File: src/rtl/relay_alu_pkg.sv
// Shared definitions for the relay-computer ALU units: datapath width and
// the sequencing states used by the bit-serial arithmetic blocks.
package relay_alu_pkg;

  localparam int ALU_WIDTH = 8;

  typedef enum logic [1:0] {
    IDLE   = 2'd0,
    STEP   = 2'd1,
    SETTLE = 2'd2,
    DONE   = 2'd3
  } sub_state_e;

endpackage

File: src/rtl/subtractor_block.sv
// One-bit full subtractor: diff = b - c - borrow_in, with the borrow chain
// that mirrors the adder unit's carry chain.
module subtractor_block (
  input  logic b_bit,
  input  logic c_bit,
  input  logic borrow_in,
  output logic diff_bit,
  output logic borrow_out
);

  assign diff_bit   = b_bit ^ c_bit ^ borrow_in;
  assign borrow_out = (~b_bit & c_bit) | (~(b_bit ^ c_bit) & borrow_in);

endmodule

File: src/rtl/serial_subtractor.sv
// Bit-serial B - C, LSB first, one bit step followed by SETTLE_CYCLES idle
// cycles per bit to emulate relay switching time.
module serial_subtractor
  import relay_alu_pkg::*;
#(
  parameter int WIDTH         = ALU_WIDTH,
  parameter int SETTLE_CYCLES = 2
) (
  input  logic             clk,
  input  logic             reset,
  input  logic             start,
  input  logic [WIDTH-1:0] b_val,
  input  logic [WIDTH-1:0] c_val,
  output logic             busy,
  output logic             done,
  output logic [WIDTH-1:0] diff,
  output logic             borrow_out,
  output logic             zero,
  output logic             sign
);

  // Handshake: start is sampled only while IDLE (ignored otherwise, never
  // queued); busy rises the cycle after acceptance; done is a one-cycle pulse
  // in the same cycle busy falls, with diff and flags valid from then on.

  localparam int IW = (WIDTH > 1) ? $clog2(WIDTH) : 1;
  localparam int CW = (SETTLE_CYCLES > 0) ? $clog2(SETTLE_CYCLES + 1) : 1;
  localparam logic [IW-1:0] IDX_LAST    = IW'(WIDTH - 1);
  localparam logic [CW-1:0] SETTLE_LAST = CW'((SETTLE_CYCLES > 0) ? SETTLE_CYCLES - 1 : 0);

  sub_state_e       state_q, state_d;
  logic [WIDTH-1:0] b_q, b_d;
  logic [WIDTH-1:0] c_q, c_d;
  logic [WIDTH-1:0] res_q, res_d;
  logic             br_q, br_d;
  logic [IW-1:0]    idx_q, idx_d;
  logic [CW-1:0]    cnt_q, cnt_d;
  logic [WIDTH-1:0] diff_q, diff_d;
  logic             borrow_q, borrow_d;
  logic             zero_q, zero_d;
  logic             sign_q, sign_d;
  logic             done_q, done_d;
  logic             busy_q, busy_d;

  logic             bit_diff;
  logic             bit_borrow;

  subtractor_block u_sub (
    .b_bit      (b_q[idx_q]),
    .c_bit      (c_q[idx_q]),
    .borrow_in  (br_q),
    .diff_bit   (bit_diff),
    .borrow_out (bit_borrow)
  );

  always_comb begin
    state_d  = state_q;
    b_d      = b_q;
    c_d      = c_q;
    res_d    = res_q;
    br_d     = br_q;
    idx_d    = idx_q;
    cnt_d    = cnt_q;
    diff_d   = diff_q;
    borrow_d = borrow_q;
    zero_d   = zero_q;
    sign_d   = sign_q;
    done_d   = 1'b0;
    // Output flops lag the state by one cycle, giving the extra result cycle.
    busy_d   = (state_q == STEP) || (state_q == SETTLE);

    unique case (state_q)
      IDLE: begin
        if (start) begin
          b_d     = b_val;
          c_d     = c_val;
          res_d   = '0;
          br_d    = 1'b0;
          idx_d   = '0;
          cnt_d   = '0;
          state_d = STEP;
        end
      end
      STEP: begin
        res_d[idx_q] = bit_diff;
        br_d         = bit_borrow;
        if (SETTLE_CYCLES > 0) begin
          cnt_d   = '0;
          state_d = SETTLE;
        end else if (idx_q == IDX_LAST) begin
          state_d = DONE;
        end else begin
          idx_d = idx_q + IW'(1);
        end
      end
      SETTLE: begin
        if (cnt_q == SETTLE_LAST) begin
          cnt_d = '0;
          if (idx_q == IDX_LAST) begin
            state_d = DONE;
          end else begin
            idx_d   = idx_q + IW'(1);
            state_d = STEP;
          end
        end else begin
          cnt_d = cnt_q + CW'(1);
        end
      end
      DONE: begin
        diff_d   = res_q;
        borrow_d = br_q;
        zero_d   = (res_q == '0);
        sign_d   = res_q[WIDTH-1];
        done_d   = 1'b1;
        state_d  = IDLE;
      end
      default: state_d = IDLE;
    endcase
  end

  always_ff @(posedge clk or posedge reset) begin
    if (reset) begin
      state_q  <= IDLE;
      b_q      <= '0;
      c_q      <= '0;
      res_q    <= '0;
      br_q     <= 1'b0;
      idx_q    <= '0;
      cnt_q    <= '0;
      diff_q   <= '0;
      borrow_q <= 1'b0;
      zero_q   <= 1'b0;
      sign_q   <= 1'b0;
      done_q   <= 1'b0;
      busy_q   <= 1'b0;
    end else begin
      state_q  <= state_d;
      b_q      <= b_d;
      c_q      <= c_d;
      res_q    <= res_d;
      br_q     <= br_d;
      idx_q    <= idx_d;
      cnt_q    <= cnt_d;
      diff_q   <= diff_d;
      borrow_q <= borrow_d;
      zero_q   <= zero_d;
      sign_q   <= sign_d;
      done_q   <= done_d;
      busy_q   <= busy_d;
    end
  end

  assign busy       = busy_q;
  assign done       = done_q;
  assign diff       = diff_q;
  assign borrow_out = borrow_q;
  assign zero       = zero_q;
  assign sign       = sign_q;

endmodule

File: config.mk
export PLATFORM = ihp-sg13g2
export DESIGN_NAME = serial_subtractor
export DESIGN_NICKNAME = d
export VERILOG_FILES = /design/src/rtl/relay_alu_pkg.sv /design/src/rtl/subtractor_block.sv /design/src/rtl/serial_subtractor.sv
export SDC_FILE = /design/constraint.sdc
export NUM_CORES = 1
export LEC_CHECK = 0
export BUFFER_PORTS_ARGS = -buffer_cell sg13g2_buf_1
export CORE_MARGIN = 25
export CORE_UTILIZATION = 40
export CTS_CLUSTER_DIAMETER = 60
export DETAILED_ROUTE_END_ITERATION = 16
export PLACE_DENSITY_LB_ADDON = 0.2
export SLEW_MARGIN = 20
export SYNTH_ARGS = -nofsm -noshare
export SYNTH_HDL_FRONTEND = slang
export SYNTH_SLANG_ARGS = --single-unit
File: constraint.sdc
create_clock -name clk -period 1.35 [get_ports clk]
set_input_delay 0.27 -clock clk [delete_from_list [all_inputs] [get_ports clk]]
set_output_delay 0.27 -clock clk [all_outputs]
set_load 0.02 [all_outputs]
Word-level counts from Yosys, hierarchy flattened
Cells that the tools add are included.
Operators by class
  eq/ne operators: 8
  magnitude comparators: 2
  bitwise logic cells: 7
  multiply operators: 0
  div/mod/pow operators: 0
  muxes and demuxes: 23
  shift operators: 0
  add/sub/neg operators: 2
  reduce and logical (&&, ||, !) cells: 12
Operators with widths (count)
  8-bit one-hot mux with 2 select lines: 1
  2-bit 2-to-1 mux: 5
  3-bit 2-to-1 mux: 3
  8-bit bitwise mux: 1
  8-bit logical NOT: 1
  8-bit 2-to-1 mux: 1
  2-bit one-hot mux with 4 select lines: 1
  2-bit AND reduction: 4
  1-bit binary-select mux with 3-bit select: 2
  2-bit one-hot mux with 3 select lines: 1
  3-bit one-hot mux with 2 select lines: 1
  1-bit 2-to-1 mux: 5
  2-bit by 1-bit == test with 1-bit output (second input constant): 2
  2-bit == test (second input constant): 2
  3-bit by 4-bit < comparator with 1-bit output (second input constant): 1
  2-bit != test (second input constant): 2
  4-bit AND reduction: 1
  2-bit nonzero test: 2
  3-bit by 1-bit adder with 3-bit output (second input constant): 1
  1-bit demux with 3-bit select: 1
  3-bit == test (second input constant): 1
  3-bit by 1-bit greater-or-equal comparator with 1-bit output (second input constant): 1
  3-bit nonzero test: 1
  2-bit by 1-bit adder with 2-bit output (second input constant): 1
  other kinds (9): 12
Word-level totals
  bits in latches: 0
  logic and storage cells: 67
  memories: 0
  memory bits (writable): 0
  output and inout port bits: 13
  register bits: 45
  bits of input ports: 19
  ROM bits: 0

Depth between registers and ports, before layout
Gate-level depths: netlist (run 1).
  word-level depth: 7
  mapped depth: 6
  mapped depth without buffers: 5

Hierarchy
From an unflattened synthesis (run 1), not the netlist that was laid out.
Second synthesis, totals
  cell total of the unflattened synthesis: 187
  area, all modules: 3859.1 um2
Modules (own cells, without submodules)
  serial_subtractor: area each 3806.5 um2, cells each 182, times used 1
  subtractor_block: area each 52.6 um2, cells each 5, times used 1

Worst setup path before layout (run 1)
Ideal clock, no wire load.
  path kind: register -> register
  start: register idx_q[1]
  end: register res_q[1]
  path slack: 82 ps
  arrival: 1149 ps
  stages on the path, launching flop included: 7
  clock period less this slack: 1268 ps
  path buffers: 1
  cell sequence: dfrbpq_1 -> buf_16 -> mux2_1 -> mux4_1 -> xnor2_1 -> xnor2_1 -> mux2_1
Between the ends
  longest elaborated chain between the ends: 6
  elaborated cells on any way between the ends: 13
  classes of those cells: order compare: 2; mux: 8; bitwise: 2; reduce/logical: 1
RTL lines
  start: declaration: RTL line serial_subtractor.sv:36  | logic [IW-1:0] idx_q, idx_d;
  start signal: assignment: RTL line serial_subtractor.sv:142  | idx_q <= idx_d;
  3-bit by 4-bit < comparator with 1-bit output (implied by the code), or another cell as far along: RTL line serial_subtractor.sv:85  | res_d[idx_q] = bit_diff;
  1-bit logical AND (implied by the code), or another cell as far along: RTL line serial_subtractor.sv:85
  1-bit 2-to-1 mux (implied by the code) / 1-bit XOR (equally long branches): RTL line serial_subtractor.sv:85, subtractor_block.sv:11
  1-bit demux with 3-bit select / 1-bit XOR (equally long branches): RTL line serial_subtractor.sv:85, subtractor_block.sv:11
  8-bit bitwise mux *: RTL line serial_subtractor.sv:85
  8-bit one-hot mux with 2 select lines *: RTL line serial_subtractor.sv:72  | unique case (state_q)
  end signal: assignment: RTL line serial_subtractor.sv:140  | res_q <= res_d;
  end: declaration: RTL line serial_subtractor.sv:34  | logic [WIDTH-1:0] res_q, res_d;
Mark *: on every way between the ends. The rest lies on a longest branch, timed or not. The select of a mux whose other input is x is not followed.
A chain may end at the register's enable or synchronous reset.

Worst setup path in the final report (run 1)
  start: register idx_q[1]
  end: register res_q[4]
The elaborated chain is that of the path after synthesis.

==> run summary, run 1 <==
status - complete, no violations
n_diodes - 0
max-fanout violation count - 0
WL Metal3 - 2540 um
post-synthesis cell area - 3670 um2
register area - 2160 um2
syn nets - 178
IO buf count - 31
kind of critical path - reg2reg
Slowest cell on crit path - dfrbpq_1
root buffer cell - buf_4
drt first pass iters - 4
antenna violations before repair - 0
Buf/Inv on CP - 2
fin crit period - 1270 ps
GP Congestion - 0.507
most frequent CP cell - mux2_1
num tapcells - 0
Clock Latency Late Sink - 230 ps
Die H - 146 um
initial drt markers - 85
CP max stage delay - 250 ps
WP data arrival - 1380 ps
fill cell count - 502
Power Density - 1120 nW/um2
clk buf depth - 2
area occupied by multi-input gates - 1330 um2
Hold Vio Cnt, Final - 0
Setup TNS - 0 ps
final net count - 228
ys flop type - dfrbpq_1
static leakage - 306 nW
Synth area leader - dfrbpq_1
Metal2 Wirelength - 3040 um
fin crit share - 94.2%
CTS clk-pin slew, worst paths - 40 ps
Max Cap Violations - 0
flops & latches, synth - 44
share of cells above drive strength 1 - 9.48%
final WL - 5780 um
H-tree depth - 3
reg2reg setup slack - 80 ps
vias post-DR - 1333
placed cell area - 3900 um2
CTS-repair resized insts - 0
instance count of the mapped netlist - 159
total CTS buffers - 9
die area - 21200 um2
CP Data Required Time - 1460 ps
Critical Path End Type - flip-flop
DR WL Metal4 - 194 um
clk_skew - 4.96 ps
number of remaining DRC errors - 0
clk sinks - 44
slew margin rel. - 90.6%
Post-Layout Inst Area - 4060 um2
Max Fclk - 0.786 GHz
gr usage total - 4.02%
Crit Path Max Fanout - 7
first-pass GRT wire length - 9340 um
Top delay family on crit path - multiplexers
grt ovf - 0
mean post-synth cell area - 23.1 um2
Final Slew Violations - 0
dpl hpwl - 4630 um
worst slew pin tran - 236 ps
most frequent cells after synthesis - dfrbpq_1 (44), mux2_1 (35), inv_1 (9), o21ai_1 (9), and2_1 (8)
vias in the first global route - 1423
Die Span X - 146 um
post-synth top area share - 58.8%
Finish-stage setup viols - 0
crit-path cells - buf_1 -> mux4_1 -> mux2_1 -> xnor2_1 -> buf_2 -> mux2_1
largest net degree at the start of global routing - 9
critical path startpoint category - flip-flop
Routed WL per cell - 27.4 um
unique cell type count in the Yosys netlist - 22
count leader, synth - dfrbpq_1
num rows - 24
Seq/Total Area, Yosys - 58.8%
worst vdd ir - 10.4 mV
Via density - 6.32
post-CTS setup buffers - 0
starting density of the core - 42.5%
Ys Warns - 1
num ports - 32
Routed Antenna Nets - 0
synth top area cells - dfrbpq_1 (59%), mux2_1 (17%), mux4_1 (3.1%)
hold-fix buffers at CTS - 0
Synth-to-Final Area Change - 10.7%
worst min path class - in2reg
CTS tree - done
Core ar. - 8620 um2
==> flip-flops by register name, summed over array words and instances, names as in the netlist <==
signal / count
idx_q: 3
busy: 1
zero: 1
done: 1
b_q: 8
res_q: 8
diff: 8
cnt_q: 2
c_q: 8
br_q: 1
borrow_out: 1
state_q: 2
==> report_power, final <==
part           switching, mW  total, mW  internal (mW)
sequential             0.211       2.67           2.46
combinational          0.627       1.35          0.719
clock                  0.281      0.535          0.254
total                   1.12       4.55           3.43
==> layout by cell type (no fill, tap or decap), types with 5 or more instances in the layout <==
cell      instances
buf_1            39
nor3_1            5
inv_1            13
and2_1            8
o21ai_1           9
nor2_1            5
mux2_1           35
nand2_1           7
buf_4            10
buf_2             6
dfrbpq_1         44
==> per-stage QoR <==
step | hold WS (ps) | total power [mW] | setup WS, ps | utilization, % | cells
final | 223 | 4.55 | 77.8 | 47.1 | 211
after floorplan | 262 | 3.75 | 82.5 | - | 159
after CTS | 214 | 4.55 | 3.15 | 47.0 | 210
after global placement | 274 | 3.97 | 69.3 | 45.2 | 197
after global routing | 199 | 4.81 | -5.90 | 47.1 | 211
after detailed placement | 280 | 4.02 | 15.6 | 45.2 | 197
==> path summary, 6_finish.rpt <==
check                          from  endpoint  cells past startpoint
max                        idx_q[1]  res_q[4]                      6
min                        c_val[3]    c_q[3]                      2
max reg2reg                idx_q[1]  res_q[4]                      6
min reg2reg                cnt_q[1]  cnt_q[1]                      1
max in group asynchronous     reset    b_q[5]                      3
min in group asynchronous     reset    c_q[6]                      2
==> routing by layer <==
| metal | global-route usage [%] | up-vias | share of wire (%) |
|---|---|---|---|
| Metal5 | 0 | - | 0 |
| Metal4 | 0.0640 | 0 | 3.4 |
| Metal3 | 6.23 | 37 | 44 |
| Metal2 | 10.2 | 601 | 53 |
| Metal1 | - | 695 | - |
==> cell type report <==
class                           instances  share of cell area, %
Inverter                                9                   1.21
Clock inverter                          4                  0.536
Clock buffer                            9                   3.22
Timing Repair Buffer                   47                   9.25
Sequential cell                        44                   53.1
Multi-Input combinational cell         98                   32.7
==> cells by family after synthesis <==
group	count (synthesis)	share of synthesized area (%)
buffers and inverters	17	5.00
AO/OA/AOI/OAI	15	3.81
flip-flops	44	58.8
XOR/XNOR	2	0.792
multiplexers	41	22.1
AND/OR/NAND/NOR	40	9.55
No activity file was read; power rests on OpenSTA's default activity.
==> run 2: changes to the inputs <==
--- a/config.mk
+++ b/config.mk
@@ -14,4 +14,5 @@
 export SLEW_MARGIN = 20
 export SYNTH_ARGS = -nofsm -noshare
 export SYNTH_HDL_FRONTEND = slang
+export SYNTH_HIERARCHICAL = 1
 export SYNTH_SLANG_ARGS = --single-unit
==> run 2 against run 1 <==
Effect of this change: routed wire length rose by 1.0%; cell count rose by 17%; area after synthesis rose by 5.2%; register-to-register slack barely moved; die area rose by 3.4%; fmax fell by 0.97%; clock power barely moved; critical path depth rose by 1; combinational power fell by 4%; critical path type unchanged; critical endpoint is now res_q[2]; largest power group unchanged; highest routed layer unchanged.
==> run summary, run 2 <==
status - complete, no violations
Hold Vio Cnt, Final - 0 (unchanged)
Die H - 148 um (+1.7%)
first-pass GRT wire length - 9190 um (-1.5%)
Via density - 5.77 (-8.7%)
Seq/Total Area, Yosys - 55.9% (-2.9 points)
antenna violations before repair - 0 (unchanged)
post-synth top area share - 55.9% (-2.9 points)
fin crit share - 95.2% (+0.93 points)
unique cell type count in the Yosys netlist - 32 (+45%)
die area - 22000 um2 (+3.4%)
Ys Warns - 4 (+3)
largest family of logic cells by synthesized area - multiplexers
dpl hpwl - 4720 um (+1.9%)
Finish-stage setup viols - 0 (unchanged)
share of cells above drive strength 1 - 11.7% (+2.3 points)
Compound-Gate Fraction of Synth Area - 7.33% (+3.5 points)
most frequent cells after synthesis - dfrbpq_1 (44), mux2_1 (29), inv_1 (15), o21ai_1 (15), nand2_1 (11)
Clock Latency Late Sink - 230 ps (about the same)
Crit Path Max Fanout - 7 (unchanged)
grt ovf - 0 (unchanged)
Synth-to-Final Area Change - 11.8%
P_int - 3.29 mW (-4.1%)
xor and xnor area share after synthesis - 0.752% (-0.039 points)
mean post-synth cell area - 20.6 um2 (-11%)
kind of critical path - reg2reg
CTS tree - done
vias post-DR - 1425 (+6.9%)
GP Congestion - 0.500 (-1.5%)
Psw - 1.10 mW (-1.4%)
hold endpoint - c_q[1]
Setup TNS - 0 ps (unchanged)
flops & latches, synth - 44 (unchanged)
starting density of the core - 41.9% (-0.62 points)
WP data arrival - 1400 ps (+20 ps)
num tapcells - 0 (unchanged)
reg-to-reg startpoint - idx_q[0]
largest net degree at the start of global routing - 9 (unchanged)
final WL - 5840 um (+1.0%)
num rows - 25 (+4.2%)
reg2reg setup slack - 70 ps (about the same)
multiplexer area fraction after synthesis - 15.6% (-6.5 points)
syn nets - 206 (+16%)
most common cell after layout, fill and taps aside - buf_1
Critical Path End Type - flip-flop
Reg2Reg Depth - 7 (+1)
final worst slack - 65.3 ps (-12.5 ps)
worst slew pin tran - 205 ps (-30.5 ps)
num ports - 32 (unchanged)
Switching Fraction - 25.1% (+0.51 points)
hold depth - 2 (unchanged)
count leader, synth - dfrbpq_1
placed cells - 233 (+18%)
clk_skew - 4.37 ps (-0.594 ps)
final net count - 264 (+16%)
clk sinks - 44 (unchanged)
fin crit period - 1280 ps (+12.5 ps)
slew margin rel. - 91.8% (+1.2 points)
critical path startpoint category - flip-flop
number of remaining DRC errors - 0 (unchanged)
instance count of the mapped netlist - 187 (+18%)
unrepaired setup endpoints after global routing - yes
Max Fclk - 0.778 GHz (-0.97%)
Comb pwr share - 29.3% (-0.3 points)
Setup crit start - idx_q[0]
drt first pass iters - 4 (unchanged)
IO buf count - 31 (unchanged)
post-synthesis cell area - 3860 um2 (+5.2%)
most frequent cells in the layout - buf_1 (51), dfrbpq_1 (42), mux2_1 (29)
Core ar. - 9210 um2 (+6.8%)
Reg2Reg Capture Point - res_q[2]
CTS clk-pin slew, worst paths - 50 ps (about the same)
Routed WL per cell - 23.6 um (-14%)
vias in the first global route - 1525 (+7.2%)
Final Power - 4.39 mW (-3.4%)
part of the power in registers - 58.5% (about the same)
clock network power share - 12.2% (+0.4 points)
total CTS buffers - 9 (unchanged)
n_diodes - 0 (unchanged)
ys flop type - dfrbpq_1
simple-gate portion of the synthesized area - 13.9% (+4.3 points)
synth top area cells - dfrbpq_1 (56%), mux2_1 (14%), o21ai_1 (3.5%)
clk buf depth - 2 (unchanged)
Die Span X - 148 um (+1.7%)
Routed Antenna Nets - 0 (unchanged)
Final Slew Violations - 0 (unchanged)
Power Density - 1020 nW/um2 (-9.1%)
max-fanout violation count - 0 (unchanged)
CP Data Required Time - 1460 ps (about the same)
root buffer cell - buf_4
gr usage total - 3.79% (-0.23 points)
Worst Hold Launch - c_val[1]
static leakage - 326 nW (+6.5%)
H-tree depth - 3 (unchanged)
Finished Layout Cells - 247 (+17%)
fill cell count - 546 (+8.8%)
dpl ws - 16.7 ps (+1.02 ps)
Max Cap Violations - 0 (unchanged)
worst min path class - in2reg
initial drt markers - 76 (-11%)
worst vdd ir - 6.81 mV (-35%)
Synth area leader - dfrbpq_1
==> run 2: cells by family (layout without fill, tap and decap cells) <==
logic type,count (synthesis),after routing
and+or+nand+nor,53,53
DFF,44,44
muxes,31,31
AOI/OAI and AO/OA,30,30
buffers and inverters,27,87
xor gates and xnor gates,2,2
==> run 2: routing by layer <==
layer   up-vias  routed length [um]  track usage, %
Metal5        -                   0               0
Metal4        0                  31               0
Metal2      617                3120            8.92
Metal3        8                2680            6.49
Metal1      800                   -               -
==> run 2: worst max path at each step <==
stage | to | slack [ps]
global placement | res_q[0] | 80
floorplan | res_q[7] | 6
finish | res_q[2] | 70
global route | res_q[6] | -20
CTS | res_q[6] | 30
detailed placement | res_q[3] | 20
==> run 2: critical path, cell delays in order, from the launching register on <==
cell,delay (ps)
dfrbpq_2,220
mux2_1,170
a22oi_1,80
nand4_1,170
xnor2_1,150
xnor2_1,140
buf_2,120
mux2_1,110
==> run 2: stage by stage <==
stage | hold WS, ps | cell area (um2) | util (%)
after floorplan | 264 | 3860 | -
after global placement | 270 | 4150 | 45.0
after detailed placement | 275 | 4150 | 45.0
after CTS | 213 | 4300 | 46.7
after global routing | 201 | 4310 | 46.8
final | 226 | 4310 | 46.8
==> run 2: power by group through the flow <==
stage | registers [mW] | logic (mW) | clock network (mW)
2_1_floorplan | 2.61 | 0.987 | 0
3_3_place_gp | 2.60 | 1.25 | 0
6_report | 2.57 | 1.29 | 0.538
5_1_grt | 2.62 | 1.42 | 0.603
3_5_place_dp | 2.60 | 1.26 | 0
4_1_cts | 2.58 | 1.27 | 0.557
==> run 2: cell type report <==
type	instances	area [um2]	share of cell area [%]
Sequential cell	44	2160	50.1
Multi-Input combinational cell	116	1450	33.6
Timing Repair Buffer	58	463	10.7
Clock buffer	9	131	3.03
Inverter	16	88.9	2.06
Clock inverter	4	21.8	0.505
==> run 2: timing repair <==
action | in CTS | in global routing
pin swaps | 0 | 3
endpoints found under the setup margin | 3 | 7
hold buffers | 0 | 0
setup buffers | 0 | 1
resized for setup | 1 | 3
hold endpoints to repair | 0 | 0
